**config.mk**
```make
export PLATFORM = asap7
export DESIGN_NAME = keypad_hit_decoder_flat
export DESIGN_NICKNAME = d
export VERILOG_FILES = /design/src/rtl/keypad_pkg.sv /design/src/rtl/keypad_hit_decoder_if.sv /design/src/rtl/keypad_evt_fifo.sv /design/src/rtl/keypad_hit_decoder.sv /design/src/flat_wrapper.sv
export SDC_FILE = /design/constraint.sdc
export NUM_CORES = 1
export LEC_CHECK = 0
export ABC_AREA = 1
export BUFFER_PORTS_ARGS = -buffer_cell BUFx2_ASAP7_75t_R
export CORE_MARGIN = 1.2
export CORE_UTILIZATION = 40
export CORNER = BC
export DETAILED_ROUTE_END_ITERATION = 10
export GPL_TIMING_DRIVEN = 0
export SLEW_MARGIN = 10
export SYNTH_ARGS = -nofsm -noshare
export SYNTH_HDL_FRONTEND = slang
export SYNTH_SLANG_ARGS = --single-unit
```
**constraint.sdc**
```tcl
# times in ps, capacitances in fF
create_clock -name pclk -period 240 [get_ports pclk]
set_input_delay 48 -clock pclk [delete_from_list [all_inputs] [get_ports pclk]]
set_output_delay 48 -clock pclk [all_outputs]
set_load 0.5 [all_outputs]
```
**src/rtl/keypad_pkg.sv**
```systemverilog
// Shared constants, types and hit-test helpers for the on-screen keypad decoder.
package keypad_pkg;

    localparam logic [3:0] KEY_NONE = 4'd15;
    localparam logic [3:0] KEY_C    = 4'd10;
    localparam logic [3:0] KEY_M    = 4'd11;

    localparam int NUM_ROWS = 4;
    localparam int NUM_COLS = 3;

    localparam int unsigned GLYPH_W = 16;
    localparam int unsigned GLYPH_H = 32;

    localparam int unsigned COL_X [NUM_COLS] = '{515, 621, 728};
    localparam int unsigned ROW_Y [NUM_ROWS] = '{174, 254, 334, 414};

    localparam logic [3:0] KEY_MAP [NUM_ROWS][NUM_COLS] = '{
        '{4'd1, 4'd2, 4'd3},
        '{4'd4, 4'd5, 4'd6},
        '{4'd7, 4'd8, 4'd9},
        '{KEY_C, 4'd0, KEY_M}
    };

    typedef enum logic {IDLE, HELD} kp_state_e;

    typedef struct packed {
        logic [3:0] code;
        logic       press;
    } key_evt_t;

    // Half-open span [origin-margin, origin+size+margin), lower bound clamped at 0.
    function automatic logic in_span(logic [11:0] v, int unsigned origin, int unsigned size,
                                     int unsigned margin);
        logic [12:0] lo;
        logic [12:0] hi;
        logic [12:0] v13;
        v13 = {1'b0, v};
        lo  = (origin > margin) ? 13'(origin - margin) : 13'd0;
        hi  = 13'(origin + size + margin);
        return (v13 >= lo) && (v13 < hi);
    endfunction

    function automatic logic [3:0] classify(logic down, logic [11:0] x, logic [11:0] y,
                                            int unsigned margin);
        logic [3:0] code;
        code = KEY_NONE;
        if (down) begin
            for (int r = 0; r < NUM_ROWS; r++) begin
                for (int c = 0; c < NUM_COLS; c++) begin
                    if (in_span(x, COL_X[c], GLYPH_W, margin) &&
                        in_span(y, ROW_Y[r], GLYPH_H, margin)) begin
                        code = KEY_MAP[r][c];
                    end
                end
            end
        end
        return code;
    endfunction

endpackage

```
**src/rtl/keypad_hit_decoder_if.sv**
```systemverilog
// Pointer-sample input and key-event output bundle of the keypad decoder.
interface keypad_hit_decoder_if;

    logic        pt_valid;
    logic        pt_down;
    logic [11:0] pt_x;
    logic [11:0] pt_y;
    logic        key_valid;
    logic        key_ready;
    logic [3:0]  key_code;
    logic        key_press;
    logic [3:0]  cur_key;
    logic        evt_overflow;

    modport master (
        output pt_valid, pt_down, pt_x, pt_y, key_ready,
        input  key_valid, key_code, key_press, cur_key, evt_overflow
    );

    modport slave (
        input  pt_valid, pt_down, pt_x, pt_y, key_ready,
        output key_valid, key_code, key_press, cur_key, evt_overflow
    );

endinterface

```
**src/rtl/keypad_evt_fifo.sv**
```systemverilog
// Show-ahead event FIFO; only compiled when KEYPAD_EVT_FIFO_EN is defined.
`ifdef KEYPAD_EVT_FIFO_EN
module keypad_evt_fifo
    import keypad_pkg::*;
#(
    parameter int unsigned Depth = 4
) (
    input  logic     clk_i,
    input  logic     rst_i,
    input  logic     push_valid_i,
    input  key_evt_t push_data_i,
    output logic     pop_valid_o,
    input  logic     pop_ready_i,
    output key_evt_t pop_data_o,
    output logic     full_o,
    output logic     empty_o
);

    localparam int unsigned PtrW = (Depth > 1) ? $clog2(Depth) : 1;

    key_evt_t        mem_q [Depth];
    logic [PtrW-1:0] wr_ptr_q, wr_ptr_d;
    logic [PtrW-1:0] rd_ptr_q, rd_ptr_d;
    logic [PtrW:0]   count_q, count_d;
    logic            do_push;
    logic            do_pop;

    assign empty_o     = (count_q == '0);
    assign full_o      = (count_q == (PtrW + 1)'(Depth));
    assign pop_valid_o = !empty_o;
    assign pop_data_o  = mem_q[rd_ptr_q];
    assign do_pop      = pop_ready_i && !empty_o;
    // A pop in the same cycle frees the slot, so a push into a full FIFO still lands.
    assign do_push     = push_valid_i && (!full_o || do_pop);

    always_comb begin
        wr_ptr_d = wr_ptr_q;
        rd_ptr_d = rd_ptr_q;
        count_d  = count_q;
        if (do_push) wr_ptr_d = wr_ptr_q + PtrW'(1);
        if (do_pop)  rd_ptr_d = rd_ptr_q + PtrW'(1);
        case ({do_push, do_pop})
            2'b10:   count_d = count_q + (PtrW + 1)'(1);
            2'b01:   count_d = count_q - (PtrW + 1)'(1);
            default: count_d = count_q;
        endcase
    end

    always_ff @(posedge clk_i) begin
        if (rst_i) begin
            wr_ptr_q <= '0;
            rd_ptr_q <= '0;
            count_q  <= '0;
        end else begin
            wr_ptr_q <= wr_ptr_d;
            rd_ptr_q <= rd_ptr_d;
            count_q  <= count_d;
        end
    end

    always_ff @(posedge clk_i) begin
        if (do_push) mem_q[wr_ptr_q] <= push_data_i;
    end

endmodule
`endif

```
**src/rtl/keypad_hit_decoder.sv**
```systemverilog
// Touch/pointer samples to debounced 4x3 keypad press/release events.
// Define KEYPAD_EVT_FIFO_EN to replace the single event register with a 4-deep FIFO.
module keypad_hit_decoder
    import keypad_pkg::*;
#(
    parameter int unsigned MARGIN     = 24,
    parameter int unsigned STABLE_CNT = 4
) (
    input logic                 pclk,
    input logic                 rst,
    keypad_hit_decoder_if.slave kp
);

    localparam logic [7:0] StableMax = 8'(STABLE_CNT);

    logic [3:0] class_q, class_d;
    logic       class_vld_q;
    logic [3:0] cand_q, cand_d;
    logic [7:0] cnt_q, cnt_d;
    logic [7:0] cnt_base;
    logic       stable;

    kp_state_e  state_q, state_d;
    logic [3:0] cur_key_q, cur_key_d;
    logic       evt_push;
    key_evt_t   evt_data;
    logic       release_evt;

    logic       ovf_q, ovf_d;
    logic       evt_drop;

    assign class_d = kp.pt_valid ? classify(kp.pt_down, kp.pt_x, kp.pt_y, MARGIN) : class_q;
    assign stable  = (cnt_q == StableMax);

    // A release clears the count first; a sample landing the same cycle then counts from zero.
    always_comb begin
        cnt_base = release_evt ? 8'd0 : cnt_q;
        cand_d   = cand_q;
        cnt_d    = cnt_base;
        if (class_vld_q) begin
            if (class_q != cand_q) begin
                cand_d = class_q;
                cnt_d  = 8'd1;
            end else if (cnt_base < StableMax) begin
                cnt_d = cnt_base + 8'd1;
            end
        end
    end

    always_comb begin
        state_d     = state_q;
        cur_key_d   = cur_key_q;
        evt_push    = 1'b0;
        evt_data    = '{code: KEY_NONE, press: 1'b0};
        release_evt = 1'b0;
        case (state_q)
            IDLE: begin
                if (stable && (cand_q != KEY_NONE)) begin
                    evt_push  = 1'b1;
                    evt_data  = '{code: cand_q, press: 1'b1};
                    cur_key_d = cand_q;
                    state_d   = HELD;
                end
            end
            HELD: begin
                if (stable && (cand_q != cur_key_q)) begin
                    evt_push    = 1'b1;
                    evt_data    = '{code: cur_key_q, press: 1'b0};
                    cur_key_d   = KEY_NONE;
                    release_evt = 1'b1;
                    state_d     = IDLE;
                end
            end
            default: state_d = IDLE;
        endcase
    end

    always_ff @(posedge pclk) begin
        if (rst) begin
            class_q     <= KEY_NONE;
            class_vld_q <= 1'b0;
            cand_q      <= KEY_NONE;
            cnt_q       <= 8'd0;
            state_q     <= IDLE;
            cur_key_q   <= KEY_NONE;
            ovf_q       <= 1'b0;
        end else begin
            class_q     <= class_d;
            class_vld_q <= kp.pt_valid;
            cand_q      <= cand_d;
            cnt_q       <= cnt_d;
            state_q     <= state_d;
            cur_key_q   <= cur_key_d;
            ovf_q       <= ovf_d;
        end
    end

`ifdef KEYPAD_EVT_FIFO_EN
    key_evt_t fifo_head;
    logic     fifo_full;
    logic     fifo_empty;

    keypad_evt_fifo #(
        .Depth(4)
    ) u_evt_fifo (
        .clk_i       (pclk),
        .rst_i       (rst),
        .push_valid_i(evt_push),
        .push_data_i (evt_data),
        .pop_valid_o (kp.key_valid),
        .pop_ready_i (kp.key_ready),
        .pop_data_o  (fifo_head),
        .full_o      (fifo_full),
        .empty_o     (fifo_empty)
    );

    assign evt_drop     = evt_push && fifo_full && !kp.key_ready;
    assign kp.key_code  = fifo_empty ? KEY_NONE : fifo_head.code;
    assign kp.key_press = !fifo_empty && fifo_head.press;
`else
    logic     sink_valid_q, sink_valid_d;
    key_evt_t sink_evt_q, sink_evt_d;

    assign evt_drop = evt_push && sink_valid_q && !kp.key_ready;

    always_comb begin
        sink_valid_d = sink_valid_q;
        sink_evt_d   = sink_evt_q;
        if (sink_valid_q && kp.key_ready) sink_valid_d = 1'b0;
        if (evt_push && !evt_drop) begin
            sink_valid_d = 1'b1;
            sink_evt_d   = evt_data;
        end
    end

    always_ff @(posedge pclk) begin
        if (rst) begin
            sink_valid_q <= 1'b0;
            sink_evt_q   <= '{code: KEY_NONE, press: 1'b0};
        end else begin
            sink_valid_q <= sink_valid_d;
            sink_evt_q   <= sink_evt_d;
        end
    end

    assign kp.key_valid = sink_valid_q;
    assign kp.key_code  = sink_evt_q.code;
    assign kp.key_press = sink_evt_q.press;
`endif

    assign ovf_d           = ovf_q | evt_drop;
    assign kp.cur_key      = cur_key_q;
    assign kp.evt_overflow = ovf_q;

endmodule

```
**src/flat_wrapper.sv**
```systemverilog
// flat-port wrapper written by rule: the top's interface ports become plain ports
module keypad_hit_decoder_flat import keypad_pkg::*;
#(
    parameter int unsigned MARGIN     = 24,
    parameter int unsigned STABLE_CNT = 4
)
  (pclk, rst, kp_pt_valid, kp_pt_down, kp_pt_x, kp_pt_y, kp_key_ready, kp_key_valid, kp_key_code, kp_key_press, kp_cur_key, kp_evt_overflow);
  keypad_hit_decoder_if kp_i ();
  input logic pclk;
  input logic rst;
  input wire logic [$bits(kp_i.pt_valid)-1:0] kp_pt_valid;
  input wire logic [$bits(kp_i.pt_down)-1:0] kp_pt_down;
  input wire logic [$bits(kp_i.pt_x)-1:0] kp_pt_x;
  input wire logic [$bits(kp_i.pt_y)-1:0] kp_pt_y;
  input wire logic [$bits(kp_i.key_ready)-1:0] kp_key_ready;
  output wire logic [$bits(kp_i.key_valid)-1:0] kp_key_valid;
  output wire logic [$bits(kp_i.key_code)-1:0] kp_key_code;
  output wire logic [$bits(kp_i.key_press)-1:0] kp_key_press;
  output wire logic [$bits(kp_i.cur_key)-1:0] kp_cur_key;
  output wire logic [$bits(kp_i.evt_overflow)-1:0] kp_evt_overflow;
  assign kp_i.pt_valid = kp_pt_valid;
  assign kp_i.pt_down = kp_pt_down;
  assign kp_i.pt_x = kp_pt_x;
  assign kp_i.pt_y = kp_pt_y;
  assign kp_i.key_ready = kp_key_ready;
  assign kp_key_valid = kp_i.key_valid;
  assign kp_key_code = kp_i.key_code;
  assign kp_key_press = kp_i.key_press;
  assign kp_cur_key = kp_i.cur_key;
  assign kp_evt_overflow = kp_i.evt_overflow;
  keypad_hit_decoder #(.MARGIN(MARGIN), .STABLE_CNT(STABLE_CNT)) u_core (.pclk(pclk), .rst(rst), .kp(kp_i));
endmodule
```
==> parameters.txt, run 1 <==
Parameter                              Value

Job
  Max-cap violation count    0

Place
  Global placer's final weighted congestion    ~0.53
  Post-Place Worst Slack    between 30 and 40 ps
  Placed wire-length estimate    between 400 and 500 microns
  # port buffers    35

Clock tree
  CTS sink cnt    29
  CTS tree    built
  Hold_buf cts    0
  Number of buffers created by CTS    5
  Cell at the root of the clock tree    BUFx2_ASAP7_75t_R
  Bufs on Longest Clock Path    2
  Clk Latency, worst-skew pair    around 38 ps
  Clock input transition at the sequential cells of the worst setup and hold paths    between 20 and 25 ps
  Cts repair resizes    0
  Number of H-tree branching levels    2
  Number of buffers added for setup after CTS    0

Detailed routing
  Drt drc    0
  Top routing layer used    M5
  M4 wire length    roughly 26 microns
  Post-detailed-route wirelength per cell    about 1.3 microns
  ANT nets after route    0
  DRT iter0 DRCs    23
  Vias/cell    around 5.7
  M3 WL    approximately 230 microns
  Routed length on M2    about 210 microns
  Total wire length after detailed routing    489 microns
  Total via count after detailed routing    between 2000 and 2500
  Router iterations before antenna repair    2

Logic synthesis
  Simple-gate portion of the synthesized area    between 30% and 40%
  Net Count, Synth    just under 300
  Xor-xnor portion of the synthesized cell area    4.77%
  Proportion of register bits with asynchronous set or reset after synthesis    0%
  Post-synth top flop    DFFHQNx1_ASAP7_75t_R
  Avg Synthesized Cell Area    0.116 sq um
  Combined area of all synthesized cells    roughly 31 sq um
  Cell types with the largest area share after synthesis    DFFHQNx1_ASAP7_75t_R, AOI21x1_ASAP7_75t_R, NOR2x1_ASAP7_75t_R
  Sequential share of the synthesized area    27.4%
  Cell type with the largest total area after synthesis    DFFHQNx1_ASAP7_75t_R
  Area share of fa/ha/maj cells after synthesis    0%
  Synth Register Bits    29
  Compound-gate portion of the synthesized area    between 20% and 30%
  Number of different library cells in the post-synthesis netlist    25
  Dominant combinational cell family by area after synthesis    simple AND/OR/NAND/NOR gates
  Total of warnings raised by yosys    1
  Most common library cells after synthesis    INVx1_ASAP7_75t_R, AOI21x1_ASAP7_75t_R, NOR2x1_ASAP7_75t_R
  Most common cell in the netlist    INVx1_ASAP7_75t_R
  Gate count after technology mapping    between 200 and 300
  Fraction of post-synthesis cell area in the top cell type by area    between 20% and 30%

Setup path
  End of the worst register-to-register path    u_core.kp.key_press$_SDFFE_PP0P_
  Critical Path Max Stage Delay    53 ps
  Kind of end point of the critical path    flip-flop
  Signal arrival time at the worst endpoint    approximately 230 ps
  Slack of the worst reg-to-reg path    42 ps
  Number of buffer and inverter stages on the critical path    0
  Cell with the largest stage delay on the worst path    DFFHQNx1_ASAP7_75t_R
  Critical path startpoint category    flip-flop
  Crit path cell chain    OR4x1 -> AND2x2 -> NAND2x1 -> AOI21x1 -> NOR2x1 -> OA21x2
  Worst reg2reg path startpoint    u_core.cand_q[1]$_SDFFE_PP1P_
  Largest delay share family, worst path    simple AND/OR/NAND/NOR gates
  Worst-path fanout max    8
  Required time of the critical path    270 ps
  Number of cell instances on the worst register-to-register path    6
  WS Path Type    reg2reg

Worst hold path
  Startpoint of the worst hold path    rst
  Classification of the worst-slack hold path    in2reg
  End point of the worst hold path    u_core.state_q$_SDFF_PP0_
  Hold Crit Depth    2

Pwr
  Worst vdd ir    about 0.0027 V
  Leak    between 20 and 25 nW
  Power density of the placed cells    approximately 12000 nW/um^2

Floorplan
  Number of rows created at floorplan    31
  Top-level port count    40
  Vertical extent of the die    between 10 and 15 microns
  Initial Util    42.4%
  Area of the core    72.8 sq um
  Die X    11.2 microns
  Overall die area    125 sq um

STA
  Total negative slack    0 ps
  Final max-slew violation count    0
  Max transition margin    approximately 82%
  Count of endpoints failing setup in the final report    0
  Share of the clock period used by the worst path    about 82%
  Hold Vio Cnt, Final    0
  Setup repair after global routing missed its margin    no
  Worst slew pin tran    between 50 and 60 ps
  Clock tree skew after final layout    3.07 ps
  Final Critical Period    between 150 and 200 ps
  FMAX    roughly 5100 MHz
  Post-layout worst setup margin    roughly 42 ps

Cells and area
  Fraction of final layout cells sized beyond drive strength 1    between 20% and 30%
  Post-layout net count    around 340
  Number of antenna repair diodes    0
  Area Growth Syn to Fin    16.5%
  Number of filler instances in the final layout    ~400

Global route
  Via count of the first global-routing pass    between 2000 and 2500
  Aggregate global routing overflow    0
  Pin count of the biggest net entering global routing    11
  GR Util All Layers    roughly 5.2%
  Wire length of the first global-routing pass    approximately 860 microns

Outcome
  Outcome    finished, final reports clean
per-stage QoR:
stage	cell area, sq um	util (%)	instances	power [mW]	hold slack, ps
final	36.0	49.4	371	0.425	20.3
after global routing	36.0	49.4	371	0.440	18.2
after CTS	36.0	49.4	371	0.429	19.2
after detailed placement	35.2	48.4	363	0.304	34.9
after global placement	35.2	48.4	363	0.304	34.8
after floorplan	30.9	-	266	0.282	34.0
flip-flops by register name (all words and copies together), names as in the netlist:
signal                  cells
u_core.kp.key_code          4
u_core.class_vld_q          1
u_core.kp.evt_overflow      1
u_core.state_q              1
u_core.kp.cur_key           4
u_core.kp.key_press         1
u_core.class_q              4
u_core.cnt_q                8
u_core.kp.key_valid         1
u_core.cand_q               4
kinds of logic after synthesis:
kind of cell	after synthesis
simple gates	101
compound gates	76
buf+inv	51
flops	29
xor+xnor	9
per-layer routing:
layer  global-route usage [%]  vias up
M3                       9.64       59
M5                       2.74        0
M7                          0        -
M2                       11.4     1085
M1                          -      937
M4                       1.55       28
M6                          0        0
layout by cell type (no fill, tap or decap), drive strengths merged:
| master | synthesis | layout |
|---|---|---|
| INV | 46 | 48 |
| BUF | 5 | 46 |
| NOR2 | 38 | 38 |
| AOI21 | 34 | 34 |
| DFFHQN | 29 | 29 |
| NAND2 | 25 | 25 |
| OAI21 | 22 | 22 |
| AND2 | 13 | 13 |
| OA21 | 11 | 11 |
| AND3 | 9 | 9 |
| XOR2 | 9 | 9 |
| AO21 | 8 | 8 |
| NAND3 | 5 | 5 |
| AND4 | 4 | 4 |
| OR4 | 3 | 3 |
| NOR3 | 3 | 3 |
| OR3 | 1 | 1 |
| OAI22 | 1 | 1 |
final cells by class:
class	instances	area (sq um)	share of cell area [%]
multi-input combinational	186	19.9	55.2
buffer	5	0.452	1.26
clock inverter	2	0.146	0.405
sequential	29	8.46	23.5
clock buffer	6	0.598	1.66
tap	62	1.81	5.02
timing repair buffer	35	2.55	7.09
inverter	46	2.11	5.88
report_power, final:
part | total (mW) | leakage [nW] | internal [mW] | switching (mW)
Clock | 0.129 | 0.544 | 0.0604 | 0.0689
Combinational | 0.101 | 17.8 | 0.0445 | 0.0566
Sequential | 0.195 | 4.18 | 0.188 | 0.00737
Total | 0.425 | 22.5 | 0.292 | 0.133
worst max path at each step:
| stage | endpoint | cells after the start | startpoint | slack, ps |
|---|---|---|---|---|
| 6_report | u_core.kp.key_press$_SDFFE_PP0P_ | 6 | u_core.cand_q[1]$_SDFFE_PP1P_ | 42 |
| 5_1_grt | u_core.kp.key_press$_SDFFE_PP0P_ | 6 | u_core.cand_q[1]$_SDFFE_PP1P_ | 35 |
| 4_1_cts | u_core.kp.key_press$_SDFFE_PP0P_ | 6 | u_core.cand_q[1]$_SDFFE_PP1P_ | 43 |
| 3_5_place_dp | u_core.class_q[3]$_SDFFE_PP1P_ | 11 | kp_pt_y[3] | 32 |
| 3_3_place_gp | u_core.class_q[3]$_SDFFE_PP1P_ | 11 | kp_pt_y[3] | 33 |
| 2_1_floorplan | u_core.kp.key_press$_SDFFE_PP0P_ | 6 | u_core.cand_q[1]$_SDFFE_PP1P_ | 54 |
(Power assumes the default switching activity.)
==> run 2, diff against run 1 <==
clock period = 160 ps   (was 240 ps; I/O delays follow)
==> run 2 against run 1 <==
Effect of this change: the flow now finishes with violations (negative setup slack); clock skew hardly changed; clock power is 28% higher; worst setup slack worse by 70 ps; design area is 5.0% higher; critical path type unchanged; global-route usage is 0.13 points higher; utilization is 2.5 points higher; via count is 1.1% higher; power is 48% higher; fmax is 5.6% higher.
==> parameters.txt, run 2 (synthesis gave the netlist of run 1 again) <==
Parameter                              Value

Setup path
  End of the worst register-to-register path    u_core.kp.key_code[1]$_SDFFE_PP1P_
  Worst reg2reg path startpoint    u_core.cand_q[0]$_SDFFE_PP1P_
  Required time of the critical path    around 190 ps
  Number of cell instances on the worst register-to-register path    9
  Slack of the worst reg-to-reg path    -27 ps
  Worst-path fanout max    5
  Kind of end point of the critical path    flip-flop
  Critical path startpoint category    flip-flop
  Signal arrival time at the worst endpoint    214 ps
  WS Path Type    reg2reg

Place
  Global placer's final weighted congestion    0.534
  Post-Place Worst Slack    -36.1 ps
  Placed wire-length estimate    around 430 microns
  # port buffers    35

Detailed routing
  DRT iter0 DRCs    11
  Total wire length after detailed routing    roughly 500 microns
  M3 WL    about 240 microns
  Post-detailed-route wirelength per cell    1.32 microns
  Router iterations before antenna repair    2
  Routed length on M2    roughly 210 microns
  ANT nets after route    0
  Drt drc    0
  Vias/cell    approximately 5.6
  Total via count after detailed routing    roughly 2100
  M4 wire length    27 microns

Pwr
  Leak    roughly 24 nW
  Total power consumption of the routed design    around 0.63 mW
  Power density of the placed cells    between 15000 and 20000 nW/um^2
  Worst vdd ir    0.00495 V

STA
  Final Critical Period    around 190 ps
  Worst slew pin tran    between 40 and 50 ps
  Share of the clock period used by the worst path    117%
  Final max-slew violation count    0
  Hold Vio Cnt, Final    0
  Setup repair after global routing missed its margin    yes
  FMAX    5330 MHz
  Post-layout worst setup margin    -27.5 ps
  Clock tree skew after final layout    approximately 3.0 ps
  Final hold slack    ~7.9 ps
  Max transition margin    approximately 85%
  Count of endpoints failing setup in the final report    22

Outcome
  Violations in the final reports    negative setup slack
  Outcome    complete, but fails checks

Floorplan
  Die X    about 11 microns
  Area of the core    between 70 and 80 sq um
  Number of rows created at floorplan    31
  Overall die area    approximately 130 sq um
  Top-level port count    40
  Initial Util    ~42%
  Vertical extent of the die    11.2 microns

Cells and area
  Max reg flops    8
  Post-layout net count    ~350
  Sequential cell area in the final layout    about 8.5 sq um
  Area Growth Syn to Fin    22.3%
  Area of the multi-input gates    around 20 sq um
  Fraction of final layout cells sized beyond drive strength 1    between 30% and 40%
  Register with the highest flop count    u_core.cnt_q
  Number of antenna repair diodes    0
  Commonest cells after routing, fill and taps aside    BUFx2_ASAP7_75t_R, INVx1_ASAP7_75t_R, AOI21x1_ASAP7_75t_R, NOR2x1_ASAP7_75t_R, DFFHQNx1_ASAP7_75t_R
  Number of filler instances in the final layout    421
  Most common library cell in the layout ignoring fill and taps    BUFx2_ASAP7_75t_R

Clock tree
  Clock input transition at the sequential cells of the worst setup and hold paths    approximately 21 ps
  Number of H-tree branching levels    2
  Clk Latency, worst-skew pair    37 ps
  Cell at the root of the clock tree    BUFx2_ASAP7_75t_R
  CTS sink cnt    29
  Number of buffers created by CTS    5
  Bufs on Longest Clock Path    2
  CTS tree    built

Worst hold path
  End point of the worst hold path    u_core.state_q$_SDFF_PP0_
  Startpoint of the worst hold path    rst
  Classification of the worst-slack hold path    in2reg
  Hold Crit Depth    2

Global route
  Wire length of the first global-routing pass    roughly 900 microns
  Pin count of the biggest net entering global routing    11
  GR Util All Layers    ~5.3%
  Via count of the first global-routing pass    about 2100
  Aggregate global routing overflow    0

Job
  Max-cap violation count    0
-- run 2: changes by cell type in the layout (fill, tap and decap cells not counted), sizes merged --
| cell | before | now |
|---|---|---|
| BUF | 46 | 57 |
| INV | 48 | 46 |
-- run 2: repair_timing --
item,CTS,global route
gates cloned,0,0
hold endpoints to repair,0,0
setup endpoints to repair,20,22
gates resized for setup,5,0
pin swaps,5,1
hold buffers,0,0
setup buffers,7,2
-- run 2: through the flow --
stage               TNS, ps  cells  area [sq um]  util [%]
CTS                    -393    378          37.6      51.7
floorplan              -277    266          31.8         -
global route           -523    380          37.8      51.9
detailed placement     -568    363          36.2      49.7
finish                 -397    380          37.8      51.9
global placement       -554    363          36.2      49.7
-- run 2: worst max-delay path by stage --
stage | startpoint | end | slack, ps | cells past startpoint
CTS | u_core.cand_q[3]$_SDFFE_PP1P_ | u_core.cnt_q[1]$_SDFF_PP0_ | -29 | 10
floorplan | u_core.cand_q[0]$_SDFFE_PP1P_ | u_core.kp.key_valid$_SDFFE_PP0P_ | -25 | 8
finish | u_core.cand_q[0]$_SDFFE_PP1P_ | u_core.kp.key_code[1]$_SDFFE_PP1P_ | -27 | 9
global placement | u_core.cand_q[0]$_SDFFE_PP1P_ | u_core.kp.key_valid$_SDFFE_PP0P_ | -36 | 8
global route | u_core.cand_q[1]$_SDFFE_PP1P_ | u_core.cnt_q[1]$_SDFF_PP0_ | -36 | 10
detailed placement | u_core.cand_q[0]$_SDFFE_PP1P_ | u_core.kp.key_valid$_SDFFE_PP0P_ | -36 | 8
-- run 2: routing by layer --
metal | part of all wire [%] | track usage [%]
M2 | 42 | 11.7
M4 | 5.4 | 1.91
M7 | 0 | 0
M5 | 5.2 | 2.31
M3 | 47 | 10.0
M6 | 0 | 0
-- run 2: layout make-up --
type,count,area share [%]
Tap cell,62,4.79
Buffer,5,2.12
Multi-Input combinational cell,186,54.3
Sequential cell,29,22.5
Clock buffer,8,1.66
Inverter,46,5.79
Timing Repair Buffer,44,8.84
-- run 2: worst max-delay path, stage by stage (launching register included) --
cell,delay [ps]
DFFHQNx2_ASAP7_75t_R,50
XOR2x2_ASAP7_75t_R,29
NOR2x1_ASAP7_75t_R,8
NAND2x1_ASAP7_75t_R,14
NAND2x2_ASAP7_75t_R,10
NOR2x2_ASAP7_75t_R,14
INVx4_ASAP7_75t_R,9
AOI21x1_ASAP7_75t_R,23
AOI21x1_ASAP7_75t_R,13
OAI21x1_ASAP7_75t_R,7
-- run 2: report_power, final --
group	internal [mW]	switching, mW
logic	0.0793	0.0937
registers	0.282	0.00896
clock network	0.0727	0.0924
==> run 3, diff against run 2 <==
clock period = 170 ps   (was 160 ps; I/O delays follow)
==> run 3 against run 2 <==
Effect of this change: the run still ends with negative setup slack unresolved; sequential share of layout area increased by 0.39 points; utilization decreased by 0.70 points; clock-buffer cell count decreased by 1; largest power group unchanged; cell count increased by 0.79%; largest cell class unchanged; critical path type unchanged; design area decreased by 1.4%.
==> parameters.txt, run 3 (synthesis gave the netlist of run 1 again) <==
Parameter                              Value

STA
  FMAX    5340 MHz
  Total negative slack    -234 ps
  Final Critical Period    187 ps
  Hold Vio Cnt, Final    0
  Final max-slew violation count    0
  Count of endpoints failing setup in the final report    21
  Post-layout worst setup margin    -17.1 ps
  Final hold slack    8.21 ps
  Share of the clock period used by the worst path    110%
  Max transition margin    a little under nine tenths
  Setup repair after global routing missed its margin    yes
  Clock tree skew after final layout    approximately 3.5 ps
  Worst slew pin tran    around 47 ps

Cells and area
  Register with the highest flop count    u_core.cnt_q
  Post-Layout Inst Area    around 37 sq um
  Post-layout net count    350
  Area Growth Syn to Fin    20.7%
  Commonest cells after routing, fill and taps aside    INVx1_ASAP7_75t_R, BUFx2_ASAP7_75t_R, AOI21x1_ASAP7_75t_R, NOR2x1_ASAP7_75t_R, DFFHQNx1_ASAP7_75t_R
  Number of antenna repair diodes    0
  Max reg flops    8
  Sequential cell area in the final layout    approximately 8.5 sq um
  Final cell count without fillers    383
  Fraction of final layout cells sized beyond drive strength 1    about 34%
  Number of filler instances in the final layout    434
  Area of the multi-input gates    20.1 sq um
  Final Util    approximately half

Floorplan
  Overall die area    between 100 and 150 sq um
  Vertical extent of the die    between 10 and 15 microns
  Number of rows created at floorplan    31
  Area of the core    72.8 sq um
  Top-level port count    40
  Initial Util    42.4%
  Die X    between 10 and 15 microns

Setup path
  Worst-path fanout max    5
  Number of cell instances on the worst register-to-register path    9
  Signal arrival time at the worst endpoint    214 ps
  Slack of the worst reg-to-reg path    -17 ps
  WS Path Type    reg2reg
  End of the worst register-to-register path    u_core.kp.key_code[2]$_SDFFE_PP1P_
  Worst reg2reg path startpoint    u_core.kp.cur_key[3]$_SDFFE_PP1P_
  Required time of the critical path    just under 200 ps
  Critical path startpoint category    flip-flop
  Kind of end point of the critical path    flip-flop

Place
  # port buffers    35
  Global placer's final weighted congestion    between 0.5 and 0.6
  Placement-stage cell area    35.3 sq um
  Post-Place Worst Slack    -26.0 ps
  Number of placed instances, taps included    363
  Placed wire-length estimate    about 420 microns

Worst hold path
  Classification of the worst-slack hold path    in2reg
  End point of the worst hold path    u_core.state_q$_SDFF_PP0_
  Hold Crit Depth    2
  Startpoint of the worst hold path    rst

Global route
  Aggregate global routing overflow    0
  Global routing M3 resource utilization    between 10% and 20%
  GRT M4 Usage    2.07%
  Busiest metal layer after global routing    M2
  Wire length of the first global-routing pass    876 microns
  Pin count of the biggest net entering global routing    11
  GR Util All Layers    5.28%
  Via count of the first global-routing pass    roughly 2200
  M2 Resource Use GR    between 10% and 20%

Detailed routing
  Drt drc    0
  Post-detailed-route wirelength per cell    1.31 microns
  Vias/cell    roughly 5.6
  Total via count after detailed routing    roughly 2200
  DRT iter0 DRCs    27
  Router iterations before antenna repair    4
  Total wire length after detailed routing    approximately 500 microns
  ANT nets after route    0

Outcome
  Violations in the final reports    negative setup slack
  Outcome    complete, but fails checks

Clock tree
  Clock input transition at the sequential cells of the worst setup and hold paths    approximately 21 ps
  CTS sink cnt    29
  Cell at the root of the clock tree    BUFx2_ASAP7_75t_R
  Number of buffers created by CTS    5
  Clk Latency, worst-skew pair    approximately 37 ps
  CTS tree    built
  Number of H-tree branching levels    2
  Bufs on Longest Clock Path    2

Pwr
  Worst vdd ir    0.00357 V
  Total power consumption of the routed design    slightly below 0.6 mW
  Leak    between 20 and 25 nW
  Power density of the placed cells    roughly 16000 nW/um^2

Job
  Max-cap violation count    0
run 3: critical path: stages, from the launching register on:
cell	delay (ps)
DFFHQNx1_ASAP7_75t_R	49
XOR2x2_ASAP7_75t_R	30
NOR2x1_ASAP7_75t_R	8
NAND2x1_ASAP7_75t_R	12
NAND2x2_ASAP7_75t_R	10
NOR2x2_ASAP7_75t_R	13
INVx4_ASAP7_75t_R	8
AOI21x1_ASAP7_75t_R	23
AOI21x1_ASAP7_75t_R	13
OAI21x1_ASAP7_75t_R	7
run 3: power breakdown:
group	total [mW]	switching, mW	internal (mW)
logic	0.158	0.0863	0.0717
clock network	0.147	0.0861	0.0610
registers	0.275	0.00877	0.266
run 3: what timing repair did:
action	4_1_cts	5_1_grt
pin swaps	5	5
gates resized for setup	9	1
hold buffers	0	0
setup buffers	6	7
setup endpoints to repair	18	18
run 3: how the worst max path moves through the flow:
stage	from	to	slack (ps)	cells past startpoint
final	u_core.kp.cur_key[3]$_SDFFE_PP1P_	u_core.kp.key_code[2]$_SDFFE_PP1P_	-17	9
after global placement	u_core.cand_q[0]$_SDFFE_PP1P_	u_core.kp.key_valid$_SDFFE_PP0P_	-26	8
after global routing	u_core.cnt_q[0]$_SDFF_PP0_	u_core.kp.key_code[2]$_SDFFE_PP1P_	-24	9
after detailed placement	u_core.cand_q[0]$_SDFFE_PP1P_	u_core.kp.key_valid$_SDFFE_PP0P_	-26	8
after CTS	u_core.cand_q[3]$_SDFFE_PP1P_	u_core.cnt_q[1]$_SDFF_PP0_	-17	10
after floorplan	u_core.cand_q[0]$_SDFFE_PP1P_	u_core.kp.key_valid$_SDFFE_PP0P_	-15	8
run 3: area by class of cell:
class                   instances  area share (%)
repair buffers                 48            9.90
well taps                      62            4.85
flip-flops and latches         29            22.9
plain buffers                   5            1.21
multi-input cells             186            53.9
inverters                      46            5.75
clock buffers                   7            1.49
run 3: metal layers:
metal | routed length [microns] | vias up | part of all wire [%]
M7 | 0 | - | 0
M6 | 0 | 0 | 0
M5 | 28 | 0 | 5.6
M4 | 38 | 28 | 7.6
M3 | 238 | 72 | 47
M2 | 197 | 1090 | 39
M1 | - | 961 | -
